===== src/rtl/sobel_magnitude_stage_pkg.sv =====
// Shared definitions for the Sobel magnitude/direction stage.
//   GRAD_W  : width of the signed gradient inputs
//   TAN_LO  : tan(22.5 deg) * 256, lower sector boundary
//   TAN_HI  : tan(67.5 deg) * 256, upper sector boundary
//   CMP_W   : width of the sector comparison arithmetic
//   dir_t   : quantised gradient direction codes
//   abs_grad: absolute value of a signed gradient, -256 maps to 256
package sobel_magnitude_stage_pkg;

  localparam int GRAD_W = 9;
  localparam int TAN_LO = 106;
  localparam int TAN_HI = 618;
  localparam int CMP_W  = 18;

  typedef enum logic [1:0] {
    DIR_0   = 2'd0,
    DIR_45  = 2'd1,
    DIR_90  = 2'd2,
    DIR_135 = 2'd3
  } dir_t;

  // Result is unsigned, so the most negative input still has a valid magnitude.
  function automatic logic [GRAD_W-1:0] abs_grad(input logic signed [GRAD_W-1:0] g);
    logic [GRAD_W-1:0] u;
    u = g;
    return g[GRAD_W-1] ? ((~u) + GRAD_W'(1)) : u;
  endfunction

endpackage


===== src/rtl/sobel_dir_quant.sv =====
// Combinational direction quantiser.
//   abs_x, abs_y : unsigned gradient magnitudes
//   signs_agree  : gradient components have the same sign
//   direction    : quantised angle (0, 45, 90, 135 degrees)
module sobel_dir_quant
  import sobel_magnitude_stage_pkg::*;
(
  input  logic [GRAD_W-1:0] abs_x,
  input  logic [GRAD_W-1:0] abs_y,
  input  logic              signs_agree,
  output dir_t              direction
);

  logic [CMP_W-1:0] y_scaled;
  logic [CMP_W-1:0] x_lo;
  logic [CMP_W-1:0] x_hi;
  logic             below_lo;
  logic             above_hi;
  logic             both_zero;

  // |Y|/|X| against tan(22.5) and tan(67.5) without division; 18 bits holds 256*618.
  assign y_scaled  = CMP_W'(abs_y) << 8;
  assign x_lo      = CMP_W'(abs_x) * CMP_W'(TAN_LO);
  assign x_hi      = CMP_W'(abs_x) * CMP_W'(TAN_HI);
  assign below_lo  = y_scaled < x_lo;
  assign above_hi  = y_scaled > x_hi;
  assign both_zero = (abs_x == '0) && (abs_y == '0);

  always_comb begin
    direction = DIR_45;
    if (both_zero) begin
      direction = DIR_0;
    end else if (below_lo) begin
      direction = DIR_0;
    end else if (above_hi) begin
      direction = DIR_90;
    end else if (signs_agree) begin
      direction = DIR_45;
    end else begin
      direction = DIR_135;
    end
  end

endmodule


===== src/rtl/sobel_magnitude_stage.sv =====
// Three-stage Sobel magnitude/direction stage with per-frame edge counting.
//   clk, reset          : clock, asynchronous active-high reset
//   startEn, validIn    : a sample is accepted when both are high
//   sobelX, sobelY      : signed gradients
//   validOut            : output fields valid (3 cycles after acceptance)
//   magnitude           : saturated |X|+|Y|
//   direction           : quantised gradient angle
//   edgeFlag            : magnitude >= THRESHOLD
//   pixelIndex          : index of the current output pixel within the frame
//   frameDone           : pulse with the last pixel of a frame
//   edgeCount           : edge total of the last completed frame
module sobel_magnitude_stage
  import sobel_magnitude_stage_pkg::*;
#(
  parameter int NUMPIXELS = 2097152/2,
  parameter int PICW      = 24,
  parameter int THRESHOLD = 64
) (
  input  logic                     clk,
  input  logic                     reset,
  input  logic                     startEn,
  input  logic                     validIn,
  input  logic signed [GRAD_W-1:0] sobelX,
  input  logic signed [GRAD_W-1:0] sobelY,
  output logic                     validOut,
  output logic [7:0]               magnitude,
  output logic [1:0]               direction,
  output logic                     edgeFlag,
  output logic [PICW-1:0]          pixelIndex,
  output logic                     frameDone,
  output logic [PICW-1:0]          edgeCount
);

  localparam logic [PICW-1:0] LAST_PIX = PICW'(NUMPIXELS - 1);
  localparam logic [8:0]      THR      = 9'(THRESHOLD);

  logic              accept;

  logic              s1_valid;
  logic [GRAD_W-1:0] s1_abs_x;
  logic [GRAD_W-1:0] s1_abs_y;
  logic              s1_agree;

  logic              s2_valid;
  logic [GRAD_W:0]   s2_sum;
  dir_t              s2_dir;
  dir_t              q_dir;

  logic [7:0]        mag_sat;
  logic              edge_new;
  logic              last_pix;

  logic [PICW-1:0]   pix_cnt;
  logic [PICW-1:0]   edge_run;

  assign accept = validIn & startEn;

  sobel_dir_quant u_dir_quant (
    .abs_x       (s1_abs_x),
    .abs_y       (s1_abs_y),
    .signs_agree (s1_agree),
    .direction   (q_dir)
  );

  assign mag_sat  = (s2_sum > (GRAD_W+1)'(255)) ? 8'hFF : s2_sum[7:0];
  assign edge_new = {1'b0, mag_sat} >= THR;
  assign last_pix = pix_cnt == LAST_PIX;

  always_ff @(posedge clk or posedge reset) begin
    if (reset) begin
      s1_valid   <= 1'b0;
      s1_abs_x   <= '0;
      s1_abs_y   <= '0;
      s1_agree   <= 1'b0;
      s2_valid   <= 1'b0;
      s2_sum     <= '0;
      s2_dir     <= DIR_0;
      validOut   <= 1'b0;
      magnitude  <= '0;
      direction  <= '0;
      edgeFlag   <= 1'b0;
      pixelIndex <= '0;
      frameDone  <= 1'b0;
      edgeCount  <= '0;
      pix_cnt    <= '0;
      edge_run   <= '0;
    end else begin
      s1_valid <= accept;
      if (accept) begin
        s1_abs_x <= abs_grad(sobelX);
        s1_abs_y <= abs_grad(sobelY);
        s1_agree <= sobelX[GRAD_W-1] == sobelY[GRAD_W-1];
      end

      s2_valid <= s1_valid;
      if (s1_valid) begin
        s2_sum <= {1'b0, s1_abs_x} + {1'b0, s1_abs_y};
        s2_dir <= q_dir;
      end

      validOut  <= s2_valid;
      frameDone <= s2_valid & last_pix;
      if (s2_valid) begin
        magnitude  <= mag_sat;
        direction  <= s2_dir;
        edgeFlag   <= edge_new;
        pixelIndex <= pix_cnt;
        if (last_pix) begin
          pix_cnt   <= '0;
          // The last pixel's own edge is folded into the reported total.
          edgeCount <= edge_run + PICW'(edge_new);
          edge_run  <= '0;
        end else begin
          pix_cnt  <= pix_cnt + PICW'(1);
          edge_run <= edge_run + PICW'(edge_new);
        end
      end
    end
  end

endmodule

===== config.mk =====
export PLATFORM = ihp-sg13g2
export DESIGN_NAME = sobel_magnitude_stage
export DESIGN_NICKNAME = d
export VERILOG_FILES = /design/src/rtl/sobel_magnitude_stage_pkg.sv /design/src/rtl/sobel_dir_quant.sv /design/src/rtl/sobel_magnitude_stage.sv
export SDC_FILE = /design/constraint.sdc
export NUM_CORES = 1
export LEC_CHECK = 0
export BUFFER_PORTS_ARGS = -buffer_cell sg13g2_buf_4
export CORE_ASPECT_RATIO = 1.5
export CORE_UTILIZATION = 45
export DETAILED_ROUTE_END_ITERATION = 6
export HOLD_SLACK_MARGIN = 0.1
export PLACE_DENSITY = 0.62
export SLEW_MARGIN = 15
export SYNTH_ARGS = -nofsm -noshare
export SYNTH_HDL_FRONTEND = slang
export SYNTH_SLANG_ARGS = --single-unit

===== constraint.sdc =====
create_clock -name clk -period 5.1 [get_ports clk]
set_clock_uncertainty 0.2 [all_clocks]
set_input_delay 0.51 -clock clk [delete_from_list [all_inputs] [get_ports clk]]
set_output_delay 0.51 -clock clk [all_outputs]
set_load 0.02 [all_outputs]

===== ihp-sg13g2_excerpts/config.mk =====
# Excerpt of ihp-sg13g2/config.mk
# A value set with ?= is a default, which the design's own settings replace.
export DONT_USE_CELLS += \
sg13g2_lgcp_1 \
sg13g2_sighold \
sg13g2_slgcp_1 \
sg13g2_dfrbp_2
export IO_PLACER_V ?= Metal2
export IO_PLACER_H ?= Metal3
export MIN_ROUTING_LAYER    ?= Metal2
export MAX_ROUTING_LAYER    ?= Metal5

===== ihp-sg13g2_excerpts/tech.lef =====
# Excerpt of ihp-sg13g2/lef/sg13g2_tech.lef
LAYER Metal1
  TYPE ROUTING ;
  DIRECTION HORIZONTAL ;
  PITCH 0.42 ;
  WIDTH 0.16 ;
END Metal1
LAYER Metal2
  TYPE ROUTING ;
  DIRECTION VERTICAL ;
  PITCH 0.48 ;
  WIDTH 0.20 ;
END Metal2
LAYER Metal3
  TYPE ROUTING ;
  DIRECTION HORIZONTAL ;
  PITCH 0.42 ;
  WIDTH 0.20 ;
END Metal3
LAYER Metal4
  TYPE ROUTING ;
  DIRECTION VERTICAL ;
  PITCH 0.48 ;
  WIDTH 0.20 ;
END Metal4
LAYER Metal5
  TYPE ROUTING ;
  DIRECTION HORIZONTAL ;
  PITCH 0.42 ;
  WIDTH 0.20 ;
END Metal5
# Excerpt of ihp-sg13g2/lef/sg13g2_stdcell.lef
SITE CoreSite
  CLASS CORE ;
  SIZE 0.48 BY 3.78 ;
END CoreSite

===== ihp-sg13g2_excerpts/setRC.tcl =====
# Excerpt of ihp-sg13g2/setRC.tcl
# Resistance in kohm and capacitance in pF, per um of wire. Final timing uses extracted values instead.
set_layer_rc -layer Metal2 -resistance 2.53519E-03 -capacitance 1.69121E-04
set_layer_rc -layer Metal3 -resistance 1.54329E-03 -capacitance 1.82832E-04
set_layer_rc -layer Metal4 -resistance 6.31424E-04 -capacitance 1.66454E-04
set_layer_rc -layer Metal5 -resistance 6.84051E-04 -capacitance 8.57431E-05
set_wire_rc -signal -resistance 2.07259E-03 -capacitance 1.73072E-04
set_wire_rc -clock -resistance 2.48603E-03 -capacitance 1.44812E-04

===== ihp-sg13g2_excerpts/cells.lib =====
/* Parts of the Liberty data used for synthesis and timing (excerpt, values as in the source). It
   holds, for a selection of cell families, the type with the most instances after synthesis (run
   1). It also covers part of the worst setup path after synthesis (run 1). Delay tables are given
   for some arcs of that path. Other cells, attributes and tables are omitted. */
/* ihp-sg13g2/lib/sg13g2_stdcell_typ_1p20V_25C.lib */
library (sg13g2_stdcell_typ_1p20V_25C) {
  delay_model : table_lookup;
  capacitive_load_unit (1,pf);
  leakage_power_unit : "1pW";
  time_unit : "1ns";
  voltage_unit : "1V";
  nom_temperature : 25;
  nom_voltage : 1.2;
  operating_conditions (sg13g2_stdcell_typ_1p20V_25C) {
    process : 1;
    temperature : 25;
    voltage : 1.2;
  }
  lu_table_template (TIMING_DELAY_7x7ds1) {
    variable_1 : input_net_transition;
    variable_2 : total_output_net_capacitance;
  }
  cell (sg13g2_buf_4) {
    area : 14.5152;
    pin (X) {
      direction : "output";
      function : "A";
      timing () {
        related_pin : "A";
        timing_sense : positive_unate;
        timing_type : combinational;
        cell_rise (TIMING_DELAY_7x7ds1) {
          index_1 ("0.0186, 0.0966, 0.174, 0.3294, 0.6408, 1.263, 2.5074");
          index_2 ("0.001, 0.0936, 0.156, 0.2592, 0.432, 0.72, 1.2");
          values ( \
            "0.0708627, 0.146472, 0.190494, 0.262318, 0.382614, 0.582578, 0.915767", \
            "0.112562, 0.189354, 0.233147, 0.305124, 0.425221, 0.625319, 0.958699", \
            "0.142069, 0.221334, 0.264958, 0.336668, 0.456993, 0.657009, 0.989728", \
            "0.186016, 0.270647, 0.313167, 0.384914, 0.504516, 0.704125, 1.03711", \
            "0.250398, 0.343617, 0.387176, 0.458528, 0.576566, 0.774763, 1.10751", \
            "0.343592, 0.452729, 0.497676, 0.567669, 0.685707, 0.882699, 1.21466", \
            "0.476174, 0.609273, 0.659483, 0.731131, 0.84833, 1.04444, 1.3752" \
          );
        }
      }
    }
    pin (A) {
      direction : "input";
      capacitance : 0.00370215;
    }
  }
  cell (sg13g2_dfrbpq_1) {
    area : 48.9888;
    cell_leakage_power : 510.516;
    pin (Q) {
      direction : "output";
      function : "IQ";
    }
    pin (CLK) {
      direction : "input";
      capacitance : 0.00276968;
    }
    pin (D) {
      direction : "input";
      capacitance : 0.00141962;
    }
    pin (RESET_B) {
      direction : "input";
      capacitance : 0.00508666;
    }
    ff (IQ,IQN) {
      clear : "RESET_B'";
      clocked_on : "CLK";
      next_state : "D";
    }
  }
  cell (sg13g2_nand2_1) {
    area : 7.2576;
    cell_leakage_power : 81.2456;
    pin (Y) {
      direction : "output";
      function : "!(A*B)";
    }
    pin (A) {
      direction : "input";
      capacitance : 0.00288593;
    }
    pin (B) {
      direction : "input";
      capacitance : 0.00297812;
    }
  }
  cell (sg13g2_nand4_1) {
    area : 10.8864;
    pin (Y) {
      direction : "output";
      function : "!(A*B*C*D)";
      timing () {
        related_pin : "D";
        timing_sense : negative_unate;
        timing_type : combinational;
        cell_fall (TIMING_DELAY_7x7ds1) {
          index_1 ("0.0186, 0.0966, 0.174, 0.3294, 0.6408, 1.263, 2.5074");
          index_2 ("0.001, 0.0234, 0.039, 0.0648, 0.108, 0.18, 0.3");
          values ( \
            "0.0829563, 0.26089, 0.383439, 0.585524, 0.924268, 1.4886, 2.429", \
            "0.108794, 0.289985, 0.412895, 0.615797, 0.954387, 1.51909, 2.45905", \
            "0.1265, 0.313436, 0.436884, 0.639755, 0.978807, 1.54337, 2.48389", \
            "0.15249, 0.354015, 0.480567, 0.684932, 1.02435, 1.58912, 2.53059", \
            "0.187634, 0.422377, 0.557601, 0.77073, 1.11463, 1.68012, 2.62139", \
            "0.228723, 0.531543, 0.685669, 0.918641, 1.28188, 1.86062, 2.80524", \
            "0.284925, 0.693449, 0.885356, 1.15815, 1.56272, 2.18255, 3.1595" \
          );
        }
      }
    }
    pin (A) {
      direction : "input";
      capacitance : 0.00287103;
    }
    pin (B) {
      direction : "input";
      capacitance : 0.00301034;
    }
    pin (C) {
      direction : "input";
      capacitance : 0.00302907;
    }
    pin (D) {
      direction : "input";
      capacitance : 0.00299934;
    }
  }
  cell (sg13g2_nor4_2) {
    area : 21.7728;
    pin (Y) {
      direction : "output";
      function : "!(A+B+C+D)";
      timing () {
        related_pin : "A";
        timing_sense : negative_unate;
        timing_type : combinational;
        cell_rise (TIMING_DELAY_7x7ds1) {
          index_1 ("0.0186, 0.0966, 0.174, 0.3294, 0.6408, 1.263, 2.5074");
          index_2 ("0.001, 0.0468, 0.078, 0.1296, 0.216, 0.36, 0.6");
          values ( \
            "0.111204, 0.386114, 0.570494, 0.875226, 1.38517, 2.23498, 3.65122", \
            "0.13666, 0.41212, 0.597162, 0.9026, 1.41326, 2.26325, 3.67965", \
            "0.153314, 0.431654, 0.616906, 0.92241, 1.43355, 2.28362, 3.69974", \
            "0.175937, 0.465974, 0.651832, 0.95763, 1.47227, 2.31937, 3.73643", \
            "0.202236, 0.523651, 0.715443, 1.02435, 1.53574, 2.3867, 3.80406", \
            "0.226634, 0.61119, 0.819002, 1.14323, 1.66535, 2.51877, 3.93516", \
            "0.251214, 0.738489, 0.981652, 1.3404, 1.89618, 2.77534, 4.20275" \
          );
        }
      }
    }
    pin (A) {
      direction : "input";
      capacitance : 0.00575888;
    }
    pin (B) {
      direction : "input";
      capacitance : 0.00571716;
    }
    pin (C) {
      direction : "input";
      capacitance : 0.00567206;
    }
    pin (D) {
      direction : "input";
      capacitance : 0.00553397;
    }
  }
  cell (sg13g2_o21ai_1) {
    area : 9.072;
    cell_leakage_power : 126.64;
    pin (Y) {
      direction : "output";
      function : "!((A1+A2)*B1)";
    }
    pin (A1) {
      direction : "input";
      capacitance : 0.00337155;
    }
    pin (A2) {
      direction : "input";
      capacitance : 0.0033406;
    }
    pin (B1) {
      direction : "input";
      capacitance : 0.00320963;
    }
  }
}

==> The excerpt's cells in the synthesized netlist (run 1) <==
{ "synth_cell_usage": {"columns": ["cell", "n", "area_um2"], "rows": [
  ["o21ai_1", 159, 1442.4],
  ["dfrbpq_1", 142, 6956.4],
  ["nand2_1", 134, 972.5],
  ["nand4_1", 13, 141.5],
  ["buf_4", 10, 145.2],
  ["nor4_2", 2, 43.5],
  ["types not in the excerpt (31)", 734, 8051.8],
  ["all cells", 1194, 17753.4]
]} }

==> Slew, load and delay along the worst setup path after synthesis (run 1) <==
OpenSTA, ideal clock, no wires.
{ "synth_path_start": {"kind": "flip-flop to flip-flop", "launch_clk_at_ns": 0.0000} }
{ "synth_arcs": {"columns": ["cell", "pins", "edges", "in_slew_ns", "load_pF", "cell_delay_ns", "out_arrival_ns"], "rows": [
  ["dfrbpq_1", "CLK->Q", "rise->rise", 0.0000, 0.0118, 0.1789, 0.1789],
  ["or4_1", "A->X", "rise->rise", 0.0588, 0.0027, 0.0949, 0.2738],
  ["buf_2", "A->X", "rise->rise", 0.0258, 0.0122, 0.0768, 0.3505],
  ["nand4_1", "D->Y", "rise->fall", 0.0370, 0.0139, 0.1921, 0.5426],
  ["nor4_2", "A->Y", "fall->rise", 0.1885, 0.0092, 0.2055, 0.7482],
  ["and2_1", "B->X", "rise->rise", 0.1466, 0.0112, 0.1476, 0.8957],
  ["and2_1", "B->X", "rise->rise", 0.0604, 0.0039, 0.0963, 0.9920],
  ["buf_4", "A->X", "rise->rise", 0.0312, 0.0142, 0.0884, 1.0804],
  ["and2_1", "B->X", "rise->rise", 0.0321, 0.0027, 0.0814, 1.1617],
  ["buf_2", "A->X", "rise->rise", 0.0268, 0.0142, 0.0802, 1.2419],
  ["and2_1", "B->X", "rise->rise", 0.0408, 0.0039, 0.0885, 1.3304],
  ["buf_4", "A->X", "rise->rise", 0.0313, 0.0142, 0.0884, 1.4188],
  ["and2_1", "B->X", "rise->rise", 0.0321, 0.0027, 0.0814, 1.5002],
  ["buf_2", "A->X", "rise->rise", 0.0268, 0.0142, 0.0802, 1.5803],
  ["and2_1", "B->X", "rise->rise", 0.0408, 0.0027, 0.0848, 1.6651],
  ["buf_2", "A->X", "rise->rise", 0.0268, 0.0142, 0.0802, 1.7453],
  ["and2_1", "B->X", "rise->rise", 0.0408, 0.0027, 0.0848, 1.8301],
  ["buf_2", "A->X", "rise->rise", 0.0268, 0.0142, 0.0802, 1.9103],
  ["and2_1", "B->X", "rise->rise", 0.0408, 0.0027, 0.0848, 1.9951],
  ["buf_2", "A->X", "rise->rise", 0.0268, 0.0142, 0.0802, 2.0752],
  ["and2_1", "B->X", "rise->rise", 0.0408, 0.0087, 0.1034, 2.1787],
  ["buf_8", "A->X", "rise->rise", 0.0498, 0.0209, 0.0788, 2.2575],
  ["nand2_1", "B->Y", "rise->fall", 0.0254, 0.0050, 0.0542, 2.3117],
  ["xor2_1", "B->X", "fall->fall", 0.0444, 0.0032, 0.0972, 2.4089],
  ["o21ai_1", "A2->Y", "fall->rise", 0.0442, 0.0014, 0.0711, 2.4800]
]} }
{ "synth_path_end": {"arrival_time_ns": 2.4800, "t_required_ns": 4.7729, "path_slack_ns": 2.2929} }

==> flow_summary.ini, run 1 <==
[sta]
worstMarginPinSlew_ns = 0.631
slew_viol_final = 0
finalSetupTns_ns = 0
period_needed_ns = 3.59
timing.fmax_ghz = 0.279
hold_viol = 0
max-slew-margin-rel = 0.748
drv_fanout = 1
rsz0062_at_grt = false
period_share = 0.703
setup_viol = 0

[global_route]
grt_max_degree = 17
track_usage = 0.0863
antenna_found_initial = 0
grt_pass1_vias = 8375
grt_first_pass_wirelength_um = 55200
grt_overflow = 0

[synthesis]
yosysTopAreaCellShare = 0.392
synth_flop_cell = dfrbpq_1
netlist_area_um2 = 17800
syn_area_per_cell_um2 = 14.9
synth_area_leader_cell = dfrbpq_1
synthTopCellsByArea = dfrbpq_1, xnor2_1, o21ai_1
seq_area_frac_synth = 0.392
synth_nets = 1216
ys_ff_latch = 142
netlist_instances = 1194
yosys_warnings = 1
ys_types = 37

[critical_path]
crit_required_ns = 5.16
startpoint_type = flip-flop
worstSetupPathType = flip-flop to flip-flop
cp_max_fo = 7
crit_arrival_ns = 3.64
endpoint_kind = flip-flop

[placed_design]
gp_congestion = 0.511
dp_hpwl_um = 27800
io_buffers = 82

[cts]
clockBufferDepth = 3
clock-root-buffer = buf_8
cts_sinks = 142
cts_tree = done
path_clk_slew_ns = 0.03
cts_buffers = 49
cts_max_level = 5
clk_latency_ns = 0.38
post_cts_resized = 0

[final_layout]
nets = 1371
layout.core_utilization = 0.536
fillCellCount = 2205
n_antenna_cell = 0
multi_input_area_um2 = 9470
area_delta_synth_final_pct = 16.4
register_area_um2 = 6960
layout_common_cells = o21ai_1, dfrbpq_1, nand2_1
final_common_cell = o21ai_1
drive_above_1_share = 0.107

[routing]
drt_iter0_drc = 578
drt_wl_total_um = 35500
vias = 8717
metal4_length_um = 2250
avgViaCountPerCell = 6.40
wl_metal3_um = 13300
wl_metal2_um = 20000
first_pass_iters = 5
drtAntennaViolNets = 0
drc = 0
wl_per_cell_um = 26.1

[power_and_ir_drop]
internal-power_uw = 3170
switchingPower_uw = 1190
p_comb_frac = 0.281
seq_power_share = 0.412
clkPwrFrac = 0.307
cellPowerDensity_nw_per_um2 = 211
max-vdd-ir-drop_mv = 8.12
power.leakage_uw = 1.24
swShare = 0.273

[floorplan]
fp.coreArea_um2 = 38500
row_count = 63
die_area_um2 = 54900
die_w_um = 197
die_y_um = 278
tap-cell-count = 0
io_pins = 83
start_util = 0.461

[run_status]
violations = fanout limit
outcome = complete, but fails checks

[hold_path]
hp-class = flip-flop to flip-flop

[run]
cap_violations = 0
[worst max-delay path, stage by stage (launching register included)]
cell and delay (ns):
dfrbpq_1 0.20, buf_1 0.18, buf_1 0.21, nand2_1 0.19
nor3_1 0.25, nor4_1 0.12, nor4_1 0.55, a22oi_1 0.20
o21ai_1 0.14, o21ai_1 0.08, a221oi_1 0.25, o21ai_1 0.16
a21o_1 0.13, a221oi_1 0.18, and3_1 0.17, o21ai_1 0.08
and3_1 0.11, o21ai_1 0.07
[kinds of logic after synthesis]
| logic type | share of synthesized area |
|---|---|
| xor+xnor | 0.117 |
| buf+inv | 0.0750 |
| mux | 0.0471 |
| flops | 0.392 |
| simple gates | 0.215 |
| compound gates | 0.154 |
[Yosys cell counts (4+ instances only)]
cell	count
a21oi_1	51
buf_8	8
xor2_1	34
xnor2_1	109
nor3_2	5
dfrbpq_1	142
and4_1	4
mux2_1	45
and2_1	36
nor2b_1	28
buf_4	10
nand2_1	134
nor2_1	72
nand3b_1	6
nor4_1	14
nand2b_1	20
nand3_1	35
or4_1	4
a21o_1	26
nand4_1	13
or3_1	6
a221oi_1	22
buf_1	70
buf_2	16
a22oi_1	14
or2_1	16
nor3_1	33
o21ai_1	159
and3_1	6
inv_1	44
[per-layer routing]
| metal | vias up | share of wire | GRT usage |
|---|---|---|---|
| Metal5 | - | 0 | 0 |
| Metal4 | 0 | 0.063 | 0.00701 |
| Metal3 | 285 | 0.37 | 0.114 |
| Metal2 | 3945 | 0.56 | 0.239 |
| Metal1 | 4487 | - | - |
[power by group through the flow]
stage	Combinational, uW	Sequential (uW)	Clock (uW)
after floorplan	928	1800	0
after global placement	1180	1810	0
after detailed placement	1200	1820	0
after CTS	1220	1800	1350
after global routing	1350	1820	1420
final	1230	1800	1340
[stage by stage]
| stage | power (uW) | area, um^2 | setup WS (ns) | hold WS [ns] | cells |
|---|---|---|---|---|---|
| 6_report | 4370 | 20700 | 1.51 | 0.0907 | 1361 |
| 5_1_grt | 4580 | 20700 | 1.17 | 0.104 | 1361 |
| 4_1_cts | 4380 | 20600 | 1.54 | 0.100 | 1358 |
| 3_5_place_dp | 3010 | 18600 | 1.56 | 0.0782 | 1267 |
| 3_3_place_gp | 3000 | 18600 | 1.61 | 0.0768 | 1267 |
| 2_1_floorplan | 2730 | 17800 | 1.76 | -0.00893 | 1194 |
[flip-flops by register name, indices dropped and copies added, names as in the netlist]
| name | cells |
|---|---|
| s1_abs_y | 9 |
| edgeCount | 24 |
| s1_abs_x | 9 |
| direction | 2 |
| pixelIndex | 24 |
| edge_run | 24 |
| s1_agree | 1 |
| validOut | 1 |
| frameDone | 1 |
| s2_valid | 1 |
| edgeFlag | 1 |
| magnitude | 8 |
| pix_cnt | 24 |
| s2_dir | 2 |
| s1_valid | 1 |
| s2_sum | 10 |
[what timing repair did]
| action | 4_1_cts | 5_1_grt |
|---|---|---|
| setup buffers | 0 | 0 |
| hold endpoints to repair | 28 | 3 |
| hold buffers | 28 | 3 |
| endpoints found under the setup margin | 0 | 0 |
[final cells by class]
cell class / instances / share of cell area
multi-input cells: 900 / 0.458
clock buffers: 49 / 0.0728
flip-flops and latches: 142 / 0.337
inverters: 46 / 0.0123
clock inverters: 14 / 0.00369
repair buffers: 210 / 0.116
[worst paths after layout]
| path | slack (ns) | end | start | cells past startpoint |
|---|---|---|---|---|
| worst max-delay path | 1.51 | s2_dir[1] | s1_abs_x[6] | 17 |
| worst min-delay path | 0.09 | pix_cnt[3] | pix_cnt[3] | 1 |
| worst max register to register | 1.51 | s2_dir[1] | s1_abs_x[6] | 17 |
| worst min register to register | 0.09 | pix_cnt[3] | pix_cnt[3] | 1 |
| max in group asynchronous | 3.26 | pixelIndex[2] | reset | 8 |
| min in group asynchronous | 0.19 | s1_agree | reset | 2 |
(Power assumes the default switching activity.)
==> inputs of run 2 (changes only) <==
==> constraint.sdc (replaced) <==
create_clock -name clk -period 3.5 [get_ports clk]
set_clock_uncertainty 0.2 [all_clocks]
set_input_delay 0.35 -clock clk [delete_from_list [all_inputs] [get_ports clk]]
set_output_delay 0.35 -clock clk [all_outputs]
set_load 0.02 [all_outputs]
==> run 2 against run 1 <==
Net effect:
- the run still ends with fanout limit unresolved
- hold slack better by 0.0020 ns
- via count increased by 1.2%
- flip-flop and latch count stayed put
- largest power group unchanged
- worst setup slack got worse by 1.2 ns
- global-route usage rose by 0.15 points
- final cell count grew 3.5%
==> flow_summary.ini, run 2 (synthesis gave the netlist of run 1 again) <==
[sta]
timing.fmax_ghz = 0.311
slew_viol_final = 0
setup_viol = 0
finalSetupTns_ns = 0
period_needed_ns = 3.22
worstMarginPinSlew_ns = 0.344
max-slew-margin-rel = 0.863
period_share = 0.920
hold_viol = 0
drv_fanout = 1

[final_layout]
n_antenna_cell = 0
drive_above_1_share = 0.109
layout.core_utilization = 0.552
area_delta_synth_final_pct = 19.8
layout_common_cells = o21ai_1, dfrbpq_1, nand2_1
nets = 1418
final_common_cell = o21ai_1
fillCellCount = 2129

[routing]
wl_metal3_um = 13300
drt_iter0_drc = 573
wl_metal2_um = 20600
drtAntennaViolNets = 0
vias = 8820
wl_per_cell_um = 25.7
drt_wl_total_um = 36100
avgViaCountPerCell = 6.26
drc = 0
metal4_length_um = 2260
first_pass_iters = 4

[global_route]
grt_overflow = 0
grt_max_degree = 17
track_usage = 0.0879
grt_first_pass_wirelength_um = 56300
grt_pass1_vias = 8512
antenna_found_initial = 0

[critical_path]
crit_arrival_ns = 3.26
worstSetupPathType = flip-flop to flip-flop
crit_required_ns = 3.54
endpoint_kind = flip-flop
cp_max_fo = 7
startpoint_type = flip-flop

[cts]
cts_tree = done
path_clk_slew_ns = 0.03
clock-root-buffer = buf_8
clk_latency_ns = 0.37
cts_max_level = 5
cts_buffers = 49
cts_sinks = 142
clockBufferDepth = 3

[floorplan]
io_pins = 83
die_area_um2 = 54900
start_util = 0.461
die_y_um = 278
tap-cell-count = 0
die_w_um = 197
row_count = 63
fp.coreArea_um2 = 38500

[power_and_ir_drop]
power.leakage_uw = 1.22
max-vdd-ir-drop_mv = 7.35
cellPowerDensity_nw_per_um2 = 302

[hold_path]
hp-class = flip-flop to flip-flop

[run]
cap_violations = 0

[placed_design]
dp_hpwl_um = 27800
gp_congestion = 0.507
io_buffers = 82

[run_status]
violations = fanout limit
outcome = complete, but fails checks
[run 2: routing by layer]
metal   track usage  up-vias  share of wire
Metal1            -     4584              -
Metal2        0.249     3974           0.57
Metal3        0.112      262           0.37
Metal4      0.00645        0          0.063
Metal5            0        -              0
[run 2: what timing repair did]
item | CTS | global route
setup buffers | 0 | 2
hold buffers | 57 | 0
endpoints found under the setup margin | 0 | 2
gates resized for setup | 0 | 2
hold endpoints to repair | 48 | 0
[run 2: final timing paths]
kind | start | endpoint | slack [ns] | cells after the start
setup reg to reg | s1_abs_x[6] | s2_dir[0] | 0.28 | 18
min in group asynchronous | reset | s1_abs_x[7] | 0.23 | 2
setup / recovery | s1_abs_x[6] | s2_dir[0] | 0.28 | 18
hold reg to reg | s1_agree | s1_agree | 0.09 | 2
hold / removal | s1_agree | s1_agree | 0.09 | 2
max in group asynchronous | reset | edge_run[11] | 2.15 | 5
[run 2: layout make-up]
class                      instances  area [um^2]  area share
sequential                       142         6960       0.327
timing repair buffer             257         3000       0.141
inverter                          46          254      0.0119
clock inverter                    14         76.2     0.00358
clock buffer                      49         1500      0.0707
multi-input combinational        900         9470       0.445
[run 2: where the power goes]
part | switching, uW | internal [uW]
logic | 1030 | 819
registers | 134 | 2490
clock network | 585 | 1370
total | 1750 | 4670
[run 2: per-stage QoR]
stage                     setup slack [ns]  hold WS [ns]  total power, uW  area (um^2)  cells
after global routing              -0.00261         0.104             6740        21300   1408
after detailed placement             0.224        0.0789             4410        18700   1286
final                                0.282        0.0927             6430        21300   1408
after CTS                            0.203         0.100             6430        21200   1406
after floorplan                      0.320      -0.00893             3980        17800   1194
after global placement               0.192        0.0768             4380        18700   1286
[run 2: worst max-delay path: stages, from the launching register on]
cell and delay, ns:
dfrbpq_1 0.26, buf_1 0.20, nand2_1 0.15, nor3_1 0.25, or3_1 0.22, o21ai_1 0.09
buf_1 0.10, and4_1 0.12, nor4_1 0.15, nor3_1 0.12, buf_1 0.10, a221oi_1 0.19
a221oi_1 0.12, a221oi_1 0.26, a22oi_1 0.12, and2_1 0.11, nor3_1 0.13, nor3_2 0.09
o21ai_1 0.09
==> inputs of run 3 (changes only) <==
--- a/config.mk
+++ b/config.mk
@@ -7,10 +7,10 @@
 export LEC_CHECK = 0
 export BUFFER_PORTS_ARGS = -buffer_cell sg13g2_buf_4
 export CORE_ASPECT_RATIO = 1.5
-export CORE_UTILIZATION = 45
+export CORE_UTILIZATION = 29
 export DETAILED_ROUTE_END_ITERATION = 6
 export HOLD_SLACK_MARGIN = 0.1
-export PLACE_DENSITY = 0.62
+export PLACE_DENSITY = 0.43
 export SLEW_MARGIN = 15
 export SYNTH_ARGS = -nofsm -noshare
 export SYNTH_HDL_FRONTEND = slang
==> run 3 against run 2 <==
Net effect:
- the flow still finishes with violations (fanout limit)
- via count down 0.10%
- flip-flop and latch count unchanged
- cell area up 3.1%
- largest cell class unchanged
- sequential share of layout area down 0.99 points
- die area up 46%
- largest power group is now clock
- highest routed layer unchanged
==> flow_summary.ini, run 3 (synthesis gave the netlist of run 1 again) <==
[sta]
setup_viol = 0
period_share = 0.911
drv_fanout = 1
max-slew-margin-rel = 0.854
rsz0062_at_grt = false
hold_viol = 0
slew_viol_final = 0
finalSetupTns_ns = 0
period_needed_ns = 3.19
timing.fmax_ghz = 0.314
worstMarginPinSlew_ns = 0.366

[power_and_ir_drop]
cellPowerDensity_nw_per_um2 = 332
power.leakage_uw = 2.53
power.total_uw = 7290
max-vdd-ir-drop_mv = 7.55

[critical_path]
r2r-end = s2_dir[1]
crit_required_ns = 3.46
cp_max_fo = 8
worstSetupPathType = flip-flop to flip-flop
cp_num_buf_inv = 3
slowest_stage = nand2_1
slowest_delay_ns = 0.26
crit_start = s1_abs_x[6]
endpoint_kind = flip-flop
timing.rr.start = s1_abs_x[6]
cp_cell_sequence = buf_2 > buf_1 > buf_1 > nand2_1 > xnor2_1 > xnor2_1 > xnor2_1 > xnor2_1 > nor2b_1 > a21oi_1 > o21ai_1 > a21oi_1 > o21ai_1 > nand4_1 > a22oi_1 > o21ai_1 > and3_1 > o21ai_1
r2r_cells = 18
crit_arrival_ns = 3.15
cp_top_family = compound AO/OA/AOI/OAI gates
startpoint_type = flip-flop
worst-r2r-setup-slack_ns = 0.31

[cts]
clk_latency_ns = 0.30
cts_max_level = 5
cts_sinks = 142
path_clk_slew_ns = 0.02
post_cts_resized = 0
cts_tree = done
clock-root-buffer = buf_16
cts_buffers = 49
clockBufferDepth = 3

[floorplan]
start_util = 0.295
die_w_um = 237
fp.coreArea_um2 = 60200
io_pins = 83
row_count = 79
die_area_um2 = 80100
die_y_um = 338
tap-cell-count = 0

[global_route]
grt_pass1_vias = 8827
grt_max_degree = 17
grtUsagemetal2 = 0.187
track_usage = 0.0681
grtUsagemetal4 = 0.00332
grt_use_metal3 = 0.0916
grt_first_pass_wirelength_um = 62000
antenna_found_initial = 0
grt_overflow = 0
busiest_layer = Metal2

[run_status]
violations = fanout limit
outcome = complete, but fails checks

[final_layout]
final_common_cell = o21ai_1
layout.core_utilization = 0.364
multi_input_area_um2 = 9470
nets = 1421
n_antenna_cell = 0
fillCellCount = 3912
layout_common_cells = o21ai_1, dfrbpq_1, nand2_1
register_area_um2 = 6960
area_delta_synth_final_pct = 23.5
drive_above_1_share = 0.111

[routing]
wl_metal2_um = 24100
avgViaCountPerCell = 6.24
drt_wl_total_um = 40800
drt_iter0_drc = 483
wl_metal3_um = 15200
vias = 8811
metal4_length_um = 1460
drc = 0
wl_per_cell_um = 28.9
drtAntennaViolNets = 0
first_pass_iters = 5

[hold_path]
hold_depth = 2
worstHoldEndpoint = magnitude[6]
worstHoldStart = magnitude[6]
hp-class = flip-flop to flip-flop

[placed_design]
io_buffers = 82
dp_hpwl_um = 32300
gp_congestion = 0.506

[run]
cap_violations = 0
run 3: what timing repair did:
item | CTS | global route
setup buffers | 0 | 6
setup endpoints to repair | 0 | 2
endpoints found under the hold margin | 46 | 0
hold buffers | 48 | 0
run 3: power by group:
| group | total [uW] | switching [uW] | internal [uW] |
|---|---|---|---|
| clock network | 2760 | 725 | 2040 |
| logic | 1900 | 1080 | 823 |
| registers | 2620 | 130 | 2490 |
run 3: final cells by class:
type	count	share of cell area
Clock buffer	49	0.101
Clock inverter	14	0.00348
Inverter	46	0.0116
Multi-Input combinational cell	900	0.432
Sequential cell	142	0.317
Timing Repair Buffer	260	0.135
run 3: routing by layer:
metal,up-vias,part of all wire
Metal1,4593,-
Metal2,4066,0.59
Metal3,152,0.37
Metal4,0,0.036
Metal5,-,0
run 3: stage by stage:
step                hold WS (ns)  instance area, um^2  setup WS [ns]  cells
floorplan               -0.00893                17800          0.320   1194
global placement          0.0776                18800          0.294   1294
detailed placement        0.0790                18800          0.273   1294
CTS                        0.102                21900          0.237   1405
global route               0.105                21900        0.00285   1411
finish                    0.0928                21900          0.313   1411
run 3: how the worst max path moves through the flow:
stage | slack [ns] | endpoint | cells after the start
after floorplan | 0.32 | direction[0] | 1
after global placement | 0.29 | s2_dir[1] | 17
after detailed placement | 0.27 | s2_dir[1] | 17
after CTS | 0.24 | s2_dir[1] | 17
after global routing | 0.003 | s2_dir[1] | 16
final | 0.31 | s2_dir[1] | 18
run 3: worst reg2reg max path, stage delays in order, from the launching register on:
cell	delay, ns
dfrbpq_1	0.23
buf_2	0.17
buf_1	0.18
buf_1	0.19
nand2_1	0.26
xnor2_1	0.16
xnor2_1	0.11
xnor2_1	0.13
xnor2_1	0.20
nor2b_1	0.16
a21oi_1	0.11
o21ai_1	0.14
a21oi_1	0.11
o21ai_1	0.12
nand4_1	0.13
a22oi_1	0.15
o21ai_1	0.12
and3_1	0.11
o21ai_1	0.07
